==> src/rtl/full_adder_pkg.sv <==
// Shared constants and result type for the registered ripple-carry adder.
// FA_LATENCY follows the FULL_ADDER_REG_IN_EN build option.
package full_adder_pkg;

  localparam int FA_DEFAULT_WIDTH = 1;
  localparam int FA_MAX_WIDTH     = 64;

`ifdef FULL_ADDER_REG_IN_EN
  localparam int FA_LATENCY = 2;
`else
  localparam int FA_LATENCY = 1;
`endif

  // Sum is sized for the widest legal adder; narrower instances use the low WIDTH bits.
  typedef struct packed {
    logic [FA_MAX_WIDTH-1:0] sum;
    logic                    carry;
  } fa_result_t;

  function automatic bit fa_width_ok(input int w);
    return (w >= 1) && (w <= FA_MAX_WIDTH);
  endfunction

endpackage

==> src/rtl/full_adder_bit.sv <==
// Combinational one-bit full-adder cell: sum and majority carry.
module full_adder_bit (
  input  logic a_i,
  input  logic b_i,
  input  logic cin_i,
  output logic s_o,
  output logic cout_o
);

  assign s_o    = a_i ^ b_i ^ cin_i;
  assign cout_o = (a_i & b_i) | (a_i & cin_i) | (b_i & cin_i);

endmodule

==> src/rtl/full_adder.sv <==
// Registered WIDTH-bit ripple-carry adder with carry-in/carry-out and a valid qualifier.
// Define FULL_ADDER_REG_IN_EN to add an input register stage (latency 2 instead of 1).
module full_adder
  import full_adder_pkg::*;
#(
  parameter int WIDTH = FA_DEFAULT_WIDTH
) (
  input  logic             clk,
  input  logic             rst,
  input  logic             in_valid,
  input  logic [WIDTH-1:0] a,
  input  logic [WIDTH-1:0] b,
  input  logic             c,
  output logic [WIDTH-1:0] s,
  output logic             co,
  output logic             out_valid
);

  if (!fa_width_ok(WIDTH)) begin : g_width_check
    $error("full_adder: WIDTH must be in 1..64");
  end

  logic [WIDTH-1:0] core_a;
  logic [WIDTH-1:0] core_b;
  logic             core_c;
  logic             core_v;

`ifdef FULL_ADDER_REG_IN_EN
  logic [WIDTH-1:0] a_q;
  logic [WIDTH-1:0] b_q;
  logic             c_q;
  logic             v_q;

  // Operands are captured every cycle; only the delayed valid decides acceptance.
  always_ff @(posedge clk or posedge rst) begin
    if (rst) begin
      a_q <= '0;
      b_q <= '0;
      c_q <= 1'b0;
      v_q <= 1'b0;
    end else begin
      a_q <= a;
      b_q <= b;
      c_q <= c;
      v_q <= in_valid;
    end
  end

  assign core_a = a_q;
  assign core_b = b_q;
  assign core_c = c_q;
  assign core_v = v_q;
`else
  assign core_a = a;
  assign core_b = b;
  assign core_c = c;
  assign core_v = in_valid;
`endif

  // k[i] is the carry into bit i; k[WIDTH] is the carry-out of the whole chain.
  logic [WIDTH:0]   k;
  logic [WIDTH-1:0] sum_n;

  assign k[0] = core_c;

  for (genvar i = 0; i < WIDTH; i++) begin : g_cell
    full_adder_bit u_bit (
      .a_i    (core_a[i]),
      .b_i    (core_b[i]),
      .cin_i  (k[i]),
      .s_o    (sum_n[i]),
      .cout_o (k[i+1])
    );
  end

  fa_result_t res_d;
  fa_result_t res_q;
  logic       valid_q;

  always_comb begin
    res_d                 = '0;
    res_d.sum[WIDTH-1:0]  = sum_n;
    res_d.carry           = k[WIDTH];
  end

  // Result holds when no sample is accepted; out_valid is a one-cycle pulse per sample.
  always_ff @(posedge clk or posedge rst) begin
    if (rst) begin
      res_q   <= '0;
      valid_q <= 1'b0;
    end else begin
      valid_q <= core_v;
      if (core_v) begin
        res_q <= res_d;
      end
    end
  end

  assign s         = res_q.sum[WIDTH-1:0];
  assign co        = res_q.carry;
  assign out_valid = valid_q;

  logic unused_sum_bits;
  assign unused_sum_bits = ^res_q.sum;

endmodule

==> config.mk <==
export PLATFORM = ihp-sg13g2
export DESIGN_NAME = full_adder
export DESIGN_NICKNAME = d
export VERILOG_FILES = /design/src/rtl/full_adder_pkg.sv /design/src/rtl/full_adder_bit.sv /design/src/rtl/full_adder.sv
export SDC_FILE = /design/constraint.sdc
export NUM_CORES = 1
export LEC_CHECK = 0
export ABC_CLOCK_PERIOD_IN_PS = 800
export BUFFER_PORTS_ARGS = -buffer_cell sg13g2_buf_2
export CAP_MARGIN = 10
export CORE_AREA = 18 18 81 84
export CTS_CLUSTER_DIAMETER = 40
export CTS_CLUSTER_SIZE = 8
export DETAILED_ROUTE_END_ITERATION = 8
export DIE_AREA = 0 0 99 102
export GPL_ROUTABILITY_DRIVEN = 0
export PLACE_DENSITY = 0.3
export SLEW_MARGIN = 20
export SYNTH_ARGS = -nofsm -noshare
export SYNTH_HDL_FRONTEND = slang
export SYNTH_HIERARCHICAL = 1
export SYNTH_SLANG_ARGS = --single-unit
==> constraint.sdc <==
create_clock -name clk -period 0.8 [get_ports clk]
set_input_delay 0.12 -clock clk [delete_from_list [all_inputs] [get_ports clk]]
set_output_delay 0.12 -clock clk [all_outputs]
set_load 0.01 [all_outputs]
==> results of run 1 <==
## sequential cells by signal, indices dropped and copies added, names as in the netlist
register	count
out_valid	1
co	1
s	1
## final timing paths
kind                       cells after the start  slack, ns      startpoint                   to
max                                            1       0.27   s$_DFFE_PP0P_                    s
min                                            1        0.1        in_valid  out_valid$_DFF_PP0_
max reg2reg                                    1       0.40   s$_DFFE_PP0P_        s$_DFFE_PP0P_
min reg2reg                                    1       0.32  co$_DFFE_PP0P_       co$_DFFE_PP0P_
max in group asynchronous                      2       0.54             rst  out_valid$_DFF_PP0_
min in group asynchronous                      2       0.24             rst        s$_DFFE_PP0P_
## synthesized netlist by cell type (all sizes together)
library cell  number  area [um2]
dfrbpq             3         147
xnor2              2        29.0
a21oi              1        9.07
mux2               2        36.3
inv                1        5.44
nor2               2        14.5
## area by class of cell
cell class | instances | share of cell area
clock inverter | 1 | 0.0157
inverter | 1 | 0.0157
sequential | 3 | 0.424
timing repair buffer | 8 | 0.209
multi-input combinational | 7 | 0.257
clock buffer | 3 | 0.0785
## per-stage QoR
step / util / area, um2
6_report: 0.0864 / 347
5_1_grt: 0.0864 / 347
3_5_place_dp: 0.0783 / 314
2_1_floorplan: - / 241
3_3_place_gp: 0.0783 / 314
4_1_cts: 0.0864 / 347
## cell usage in the layout, fill, tap and decap left out
cell / synthesis / routed
sg13g2_inv_1: 1 / 2
sg13g2_mux2_1: 2 / 2
sg13g2_xnor2_1: 2 / 2
sg13g2_a21oi_1: 1 / 1
sg13g2_nor2_1: 2 / 2
sg13g2_buf_2: 0 / 11
sg13g2_dfrbpq_1: 3 / 3
## power breakdown
part / total (uW) / internal [uW] / switching, uW
Combinational: 51.6 / 29.4 / 22.3
Clock: 123 / 76.7 / 46.0
Sequential: 227 / 222 / 5.26
## cells by family after synthesis
kind of cell / Yosys count / synth area share
muxes: 2 / 0.150
and+or+nand+nor: 2 / 0.0602
DFF: 3 / 0.609
AOI/OAI and AO/OA: 1 / 0.0376
buffers and inverters: 1 / 0.0226
xor gates and xnor gates: 2 / 0.120
## per-layer routing
layer / vias to the layer above / GRT usage / wire (um)
Metal5: - / 0 / 0
Metal2: 54 / 0.0146 / 138
Metal1: 61 / - / -
Metal4: 0 / 0 / 0
Metal3: 0 / 0.0245 / 459
==> metrics.txt, run 1 <==
# TYPE chip_impl_metric gauge
chip_impl_info{name="outcome",value="finished, final reports clean"} 1
chip_impl_metric{name="drv.max_cap_violation_count",unit=""} 0
chip_impl_metric{name="totalPowerFinal",unit="uW"} 402
chip_impl_metric{name="antenna_found_initial",unit=""} 0
chip_impl_metric{name="yosys_warnings",unit=""} 4
chip_impl_metric{name="mapped_cell_area",unit="um2"} 241
chip_impl_metric{name="ys_types",unit=""} 6
chip_impl_metric{name="design.die.area",unit="mm2"} 0.0101
chip_impl_metric{name="multi_input_comb_area",unit="um2"} 88.9
chip_impl_metric{name="max_stage_delay",unit="ns"} 0.18
chip_impl_metric{name="static-leakage-power",unit="uW"} 0.228
chip_impl_metric{name="holdBufCountCts",unit=""} 0
chip_impl_metric{name="antenna_violation_net_count_after_detailed_routing",unit=""} 0
chip_impl_metric{name="hold_violations",unit=""} 0
chip_impl_metric{name="drcViolationCount",unit=""} 0
chip_impl_metric{name="syn_nets",unit=""} 17
chip_impl_metric{name="first_global_vias",unit=""} 138
chip_impl_metric{name="cts_buffers",unit=""} 3
chip_impl_metric{name="grt_start_max_net_pins",unit=""} 4
chip_impl_info{name="start_kind",value="flip-flop"} 1
chip_impl_info{name="timing.critical_path.slowest_stage_cell",value="sg13g2_dfrbpq_1"} 1
chip_impl_metric{name="stdcell_count",unit=""} 23
chip_impl_metric{name="ff_latch_area",unit="um2"} 147
chip_impl_info{name="rsz0062_at_grt",value="no"} 1
chip_impl_metric{name="post_route_cells_drive_above_1_share",unit=""} 0.478
chip_impl_metric{name="routed_wl_per_cell",unit="um"} 26.0
chip_impl_metric{name="cp_data_required_time",unit="ns"} 0.68
chip_impl_metric{name="clock.fmax",unit="MHz"} 1890
chip_impl_metric{name="finalNetCount",unit=""} 30
chip_impl_metric{name="initial_utilization",unit=""} 0.0602
chip_impl_metric{name="clk_transition_reported_paths",unit="ns"} 0.03
chip_impl_metric{name="slew_viol_final",unit=""} 0
chip_impl_metric{name="setup-tns-final",unit="ns"} 0
chip_impl_metric{name="initialDrtViolationCount",unit=""} 21
chip_impl_metric{name="post-cts-setup-buffers",unit=""} 0
chip_impl_metric{name="ios",unit=""} 9
chip_impl_metric{name="cts_sinks",unit=""} 3
chip_impl_metric{name="dpl.cell_count",unit=""} 19
chip_impl_metric{name="fillerInstances",unit=""} 316
chip_impl_metric{name="num_rows",unit=""} 17
chip_impl_info{name="path_delay_family",value="flip-flops"} 1
chip_impl_metric{name="level_count_of_the_clock_h_tree",unit=""} 1
chip_impl_metric{name="post_place_setup_slack",unit="ns"} 0.174
chip_impl_metric{name="cp_data_arrival_time",unit="ns"} 0.41
chip_impl_metric{name="global_route.usage.total",unit=""} 0.0101
chip_impl_metric{name="detail_route.wirelength",unit="um"} 598
chip_impl_metric{name="vertical_die_dimension",unit="um"} 102
chip_impl_metric{name="syn-instance-count",unit=""} 11
chip_impl_metric{name="syn2layout_area_growth",unit="%"} 43.6
chip_impl_metric{name="setup_viol",unit=""} 0
chip_impl_metric{name="cts-resized-gates",unit=""} 0
chip_impl_metric{name="grt_pass1_wl",unit="um"} 885
chip_impl_metric{name="timing.final.crit_period",unit="ns"} 0.528
chip_impl_info{name="worst_setup_path_end_kind",value="primary output"} 1
chip_impl_metric{name="num_antenna_cells",unit=""} 0
chip_impl_metric{name="critical_path_peak_fanout",unit=""} 2
chip_impl_metric{name="bufs_and_invs_on_worst_path",unit=""} 1
chip_impl_metric{name="tapCellCount",unit=""} 0
chip_impl_metric{name="power-per-cell-area",unit="mW/mm2"} 1160
chip_impl_metric{name="final.setup.worst_slack",unit="ns"} 0.272
chip_impl_info{name="crit_type",value="reg -> out"} 1
chip_impl_metric{name="slew_headroom",unit=""} 0.966
chip_impl_info{name="cts_tree",value="built"} 1
chip_impl_metric{name="dieWidth",unit="um"} 99
chip_impl_metric{name="clock_path_buffers",unit=""} 2
chip_impl_metric{name="quantity_of_i_o_buffers_inserted_on_ports",unit=""} 8
chip_impl_metric{name="routed_vias_inst",unit=""} 5.00
chip_impl_metric{name="max_slew.worst_pin.slew",unit="ns"} 0.0856
chip_impl_metric{name="timing.clock.skew",unit="ns"} 0
chip_impl_info{name="crit_chain",value="buf_2"} 1
chip_impl_info{name="timing.hold.worst.class",value="in -> reg"} 1
chip_impl_metric{name="vdd_ir_drop_max",unit="V"} 0.000626
chip_impl_metric{name="number_of_max_fanout_violations_in_the_final_report",unit=""} 0
chip_impl_metric{name="syn_area_per_cell",unit="um2"} 21.9
chip_impl_metric{name="coreArea",unit="mm2"} 0.00401
chip_impl_metric{name="clkLatencyLatePin",unit="ns"} 0.13
chip_impl_metric{name="num_vias",unit=""} 115
chip_impl_metric{name="synth_seq_area_share",unit=""} 0.609
chip_impl_metric{name="drtPass1Iterations",unit=""} 2
chip_impl_metric{name="globalRouteOverflowTotal",unit=""} 0
chip_impl_metric{name="period_share",unit=""} 0.660
chip_impl_metric{name="synth.ff_latch_count",unit=""} 3
chip_impl_metric{name="fin_hold_ws",unit="ns"} 0.0975
chip_impl_info{name="clk_root_buffer_cell",value="sg13g2_buf_2"} 1
Note: power is estimated with default switching activity, not from simulation.
==> run 2: changes to the inputs <==
Settings changed: ABC_AREA from default to 1.
==> metrics.txt, run 2 <==
# TYPE chip_impl_metric gauge
chip_impl_metric{name="ys_types",unit=""} 9
chip_impl_metric{name="clk_transition_reported_paths",unit="ns"} 0.03
chip_impl_metric{name="number_of_max_fanout_violations_in_the_final_report",unit=""} 0
chip_impl_metric{name="syn_area_per_cell",unit="um2"} 16.2
chip_impl_metric{name="clkLatencyLatePin",unit="ns"} 0.14
chip_impl_info{name="yosys-top-cells-count",value="6 x sg13g2_nand2_2, 3 x sg13g2_dfrbpq_1, 3 x sg13g2_nand2_1"} 1
chip_impl_info{name="rsz0062_at_grt",value="no"} 1
chip_impl_metric{name="final.setup.worst_slack",unit="ns"} 0.265
chip_impl_metric{name="antenna_found_initial",unit=""} 0
chip_impl_metric{name="slew_headroom",unit=""} 0.966
chip_impl_metric{name="clock.fmax",unit="MHz"} 1870
chip_impl_metric{name="mux_share_of_post_synthesis_cell_area",unit=""} 0
chip_impl_info{name="timing.critical_path.slowest_stage_cell",value="sg13g2_dfrbpq_1"} 1
chip_impl_metric{name="detail_route.wirelength",unit="um"} 575
chip_impl_info{name="top_count_cell_post_synth",value="sg13g2_nand2_2"} 1
chip_impl_metric{name="post_place_setup_slack",unit="ns"} 0.189
chip_impl_metric{name="max_slew.worst_pin.slew",unit="ns"} 0.0856
chip_impl_metric{name="holdBufCountCts",unit=""} 0
chip_impl_metric{name="mapped_cell_area",unit="um2"} 292
chip_impl_info{name="dominant_combinational_cell_family_by_area_after_synthesis",value="simple AND/OR/NAND/NOR gates"} 1
chip_impl_metric{name="share_of_the_synthesized_area_in_compound_gates_ao_oa_aoi_oai",unit=""} 0.0311
chip_impl_info{name="largest_cells_by_area_after_synthesis",value="sg13g2_dfrbpq_1 50%, sg13g2_nand2_2 22%, sg13g2_nand2_1 7.5%"} 1
chip_impl_metric{name="routed_vias_inst",unit=""} 4.53
chip_impl_metric{name="dr_wl_metal4",unit="um"} 0
chip_impl_metric{name="vdd_ir_drop_max",unit="V"} 0.00133
chip_impl_metric{name="setup-tns-final",unit="ns"} 0
chip_impl_metric{name="syn_nets",unit=""} 24
chip_impl_metric{name="cts_sinks",unit=""} 3
chip_impl_info{name="outcome",value="finished, final reports clean"} 1
chip_impl_metric{name="global_route.usage.total",unit=""} 0.00980
chip_impl_metric{name="globalRouteOverflowTotal",unit=""} 0
chip_impl_metric{name="netlist.area_leader.share",unit=""} 0.503
chip_impl_metric{name="dieWidth",unit="um"} 99
chip_impl_metric{name="tapCellCount",unit=""} 0
chip_impl_info{name="synth-main-ff-cell",value="sg13g2_dfrbpq_1"} 1
chip_impl_metric{name="quantity_of_i_o_buffers_inserted_on_ports",unit=""} 8
chip_impl_metric{name="max_stage_delay",unit="ns"} 0.19
chip_impl_metric{name="drv.max_cap_violation_count",unit=""} 0
chip_impl_info{name="start_kind",value="flip-flop"} 1
chip_impl_metric{name="timing.final.crit_period",unit="ns"} 0.535
chip_impl_metric{name="drcViolationCount",unit=""} 0
chip_impl_metric{name="coreArea",unit="mm2"} 0.00401
chip_impl_metric{name="vertical_die_dimension",unit="um"} 102
chip_impl_info{name="crit_type",value="reg -> out"} 1
chip_impl_metric{name="metal3_length",unit="um"} 412
chip_impl_info{name="clk_root_buffer_cell",value="sg13g2_buf_2"} 1
chip_impl_metric{name="syn-instance-count",unit=""} 18
chip_impl_info{name="crit_chain",value="buf_2"} 1
chip_impl_metric{name="setup_viol",unit=""} 0
chip_impl_metric{name="bufs_and_invs_on_worst_path",unit=""} 1
chip_impl_metric{name="drtPass1Iterations",unit=""} 3
chip_impl_metric{name="routed_wl_per_cell",unit="um"} 19.2
chip_impl_metric{name="power-per-cell-area",unit="mW/mm2"} 997
chip_impl_metric{name="cp_data_arrival_time",unit="ns"} 0.41
chip_impl_info{name="path_delay_family",value="flip-flops"} 1
chip_impl_metric{name="route.layer.metal2.wl",unit="um"} 163
chip_impl_metric{name="ff_latch_area",unit="um2"} 147
chip_impl_info{name="synth_area_leader_cell",value="sg13g2_dfrbpq_1"} 1
chip_impl_metric{name="synth_seq_area_share",unit=""} 0.503
chip_impl_metric{name="post-cts-setup-buffers",unit=""} 0
chip_impl_metric{name="syn2layout_area_growth",unit="%"} 36.0
chip_impl_metric{name="finalNetCount",unit=""} 37
chip_impl_metric{name="num_antenna_cells",unit=""} 0
chip_impl_metric{name="level_count_of_the_clock_h_tree",unit=""} 1
chip_impl_metric{name="static-leakage-power",unit="uW"} 0.225
chip_impl_metric{name="initial_utilization",unit=""} 0.0729
chip_impl_metric{name="hold_violations",unit=""} 0
chip_impl_metric{name="cts_buffers",unit=""} 3
chip_impl_metric{name="hpwl_detailed",unit="um"} 476
chip_impl_metric{name="cp_data_required_time",unit="ns"} 0.68
chip_impl_metric{name="clock_path_buffers",unit=""} 2
chip_impl_metric{name="grt_start_max_net_pins",unit=""} 5
chip_impl_info{name="cts_tree",value="built"} 1
chip_impl_metric{name="initialDrtViolationCount",unit=""} 12
chip_impl_metric{name="yosys_warnings",unit=""} 4
chip_impl_metric{name="post_route_cells_drive_above_1_share",unit=""} 0.600
chip_impl_metric{name="design.die.area",unit="mm2"} 0.0101
chip_impl_metric{name="synth.ff_latch_count",unit=""} 3
chip_impl_metric{name="synth-simple-area-share",unit=""} 0.360
chip_impl_metric{name="num_rows",unit=""} 17
chip_impl_metric{name="slew_viol_final",unit=""} 0
chip_impl_metric{name="first_global_vias",unit=""} 170
chip_impl_info{name="leading_cell_types_in_the_layout_fill_and_taps_excluded",value="11 x sg13g2_buf_2, 6 x sg13g2_nand2_2, 3 x sg13g2_dfrbpq_1, 3 x sg13g2_nand2_1, 2 x sg13g2_inv_1"} 1
chip_impl_metric{name="yosys.area_share.xor_xnor",unit=""} 0.0497
chip_impl_metric{name="cts-resized-gates",unit=""} 0
chip_impl_metric{name="timing.clock.skew",unit="ns"} 0
chip_impl_metric{name="fillerInstances",unit=""} 316
chip_impl_info{name="mostFrequentLayoutCell",value="sg13g2_buf_2"} 1
chip_impl_metric{name="multi_input_comb_area",unit="um2"} 129
chip_impl_metric{name="num_vias",unit=""} 136
chip_impl_metric{name="antenna_violation_net_count_after_detailed_routing",unit=""} 0
chip_impl_metric{name="critical_path_peak_fanout",unit=""} 2
chip_impl_info{name="worst_setup_path_end_kind",value="primary output"} 1
chip_impl_info{name="timing.hold.worst.class",value="in -> reg"} 1
chip_impl_metric{name="ios",unit=""} 9
chip_impl_metric{name="period_share",unit=""} 0.669
chip_impl_metric{name="grt_pass1_wl",unit="um"} 921
run 2: cell count changes in the layout (fill, tap and decap cells not counted):
| cell | previous run | this run |
|---|---|---|
| sg13g2_mux2_1 | 2 | 0 |
| sg13g2_or2_1 | 0 | 1 |
| sg13g2_xnor2_1 | 2 | 1 |
| sg13g2_inv_4 | 0 | 1 |
| sg13g2_nor2b_1 | 0 | 1 |
| sg13g2_nand2_2 | 0 | 6 |
| sg13g2_nand2_1 | 0 | 3 |
| sg13g2_nor2_1 | 2 | 0 |
run 2: cell type report:
class                      instances  area share
clock buffer                       3      0.0685
inverter                           2      0.0411
timing repair buffer               8       0.183
sequential                         3       0.370
multi-input combinational         13       0.324
clock inverter                     1      0.0137
run 2: final timing paths:
check,cells past startpoint,startpoint,endpoint,slack (ns)
hold reg to reg,2,s$_DFFE_PP0P_,s$_DFFE_PP0P_,0.28
setup reg to reg,2,co$_DFFE_PP0P_,co$_DFFE_PP0P_,0.42
min in group asynchronous,2,rst,co$_DFFE_PP0P_,0.23
max in group asynchronous,2,rst,out_valid$_DFF_PP0_,0.54
setup / recovery,1,co$_DFFE_PP0P_,co,0.27
hold / removal,1,in_valid,out_valid$_DFF_PP0_,0.12
run 2: cells by family after synthesis:
family / Yosys count
simple gates: 11
flops: 3
buf+inv: 2
compound gates: 1
xor+xnor: 1
run 2: metal layers:
| layer | GRT usage | part of all wire |
|---|---|---|
| Metal2 | 0.0132 | 0.28 |
| Metal3 | 0.0245 | 0.72 |
| Metal4 | 0 | 0 |
| Metal5 | 0 | 0 |
run 2: per-stage QoR:
step	hold WS (ns)	total power, uW	instances	utilization	instance area, um2
floorplan	0.152	248	18	-	292
global placement	0.264	275	26	0.0910	365
detailed placement	0.259	275	26	0.0910	365
CTS	0.116	402	30	0.0991	397
global route	0.115	422	30	0.0991	397
finish	0.119	396	30	0.0991	397
run 2: power breakdown:
part | total, uW | internal, uW | switching [uW]
combinational | 51.0 | 25.5 | 25.5
sequential | 221 | 216 | 4.39
clock | 124 | 76.8 | 47.4
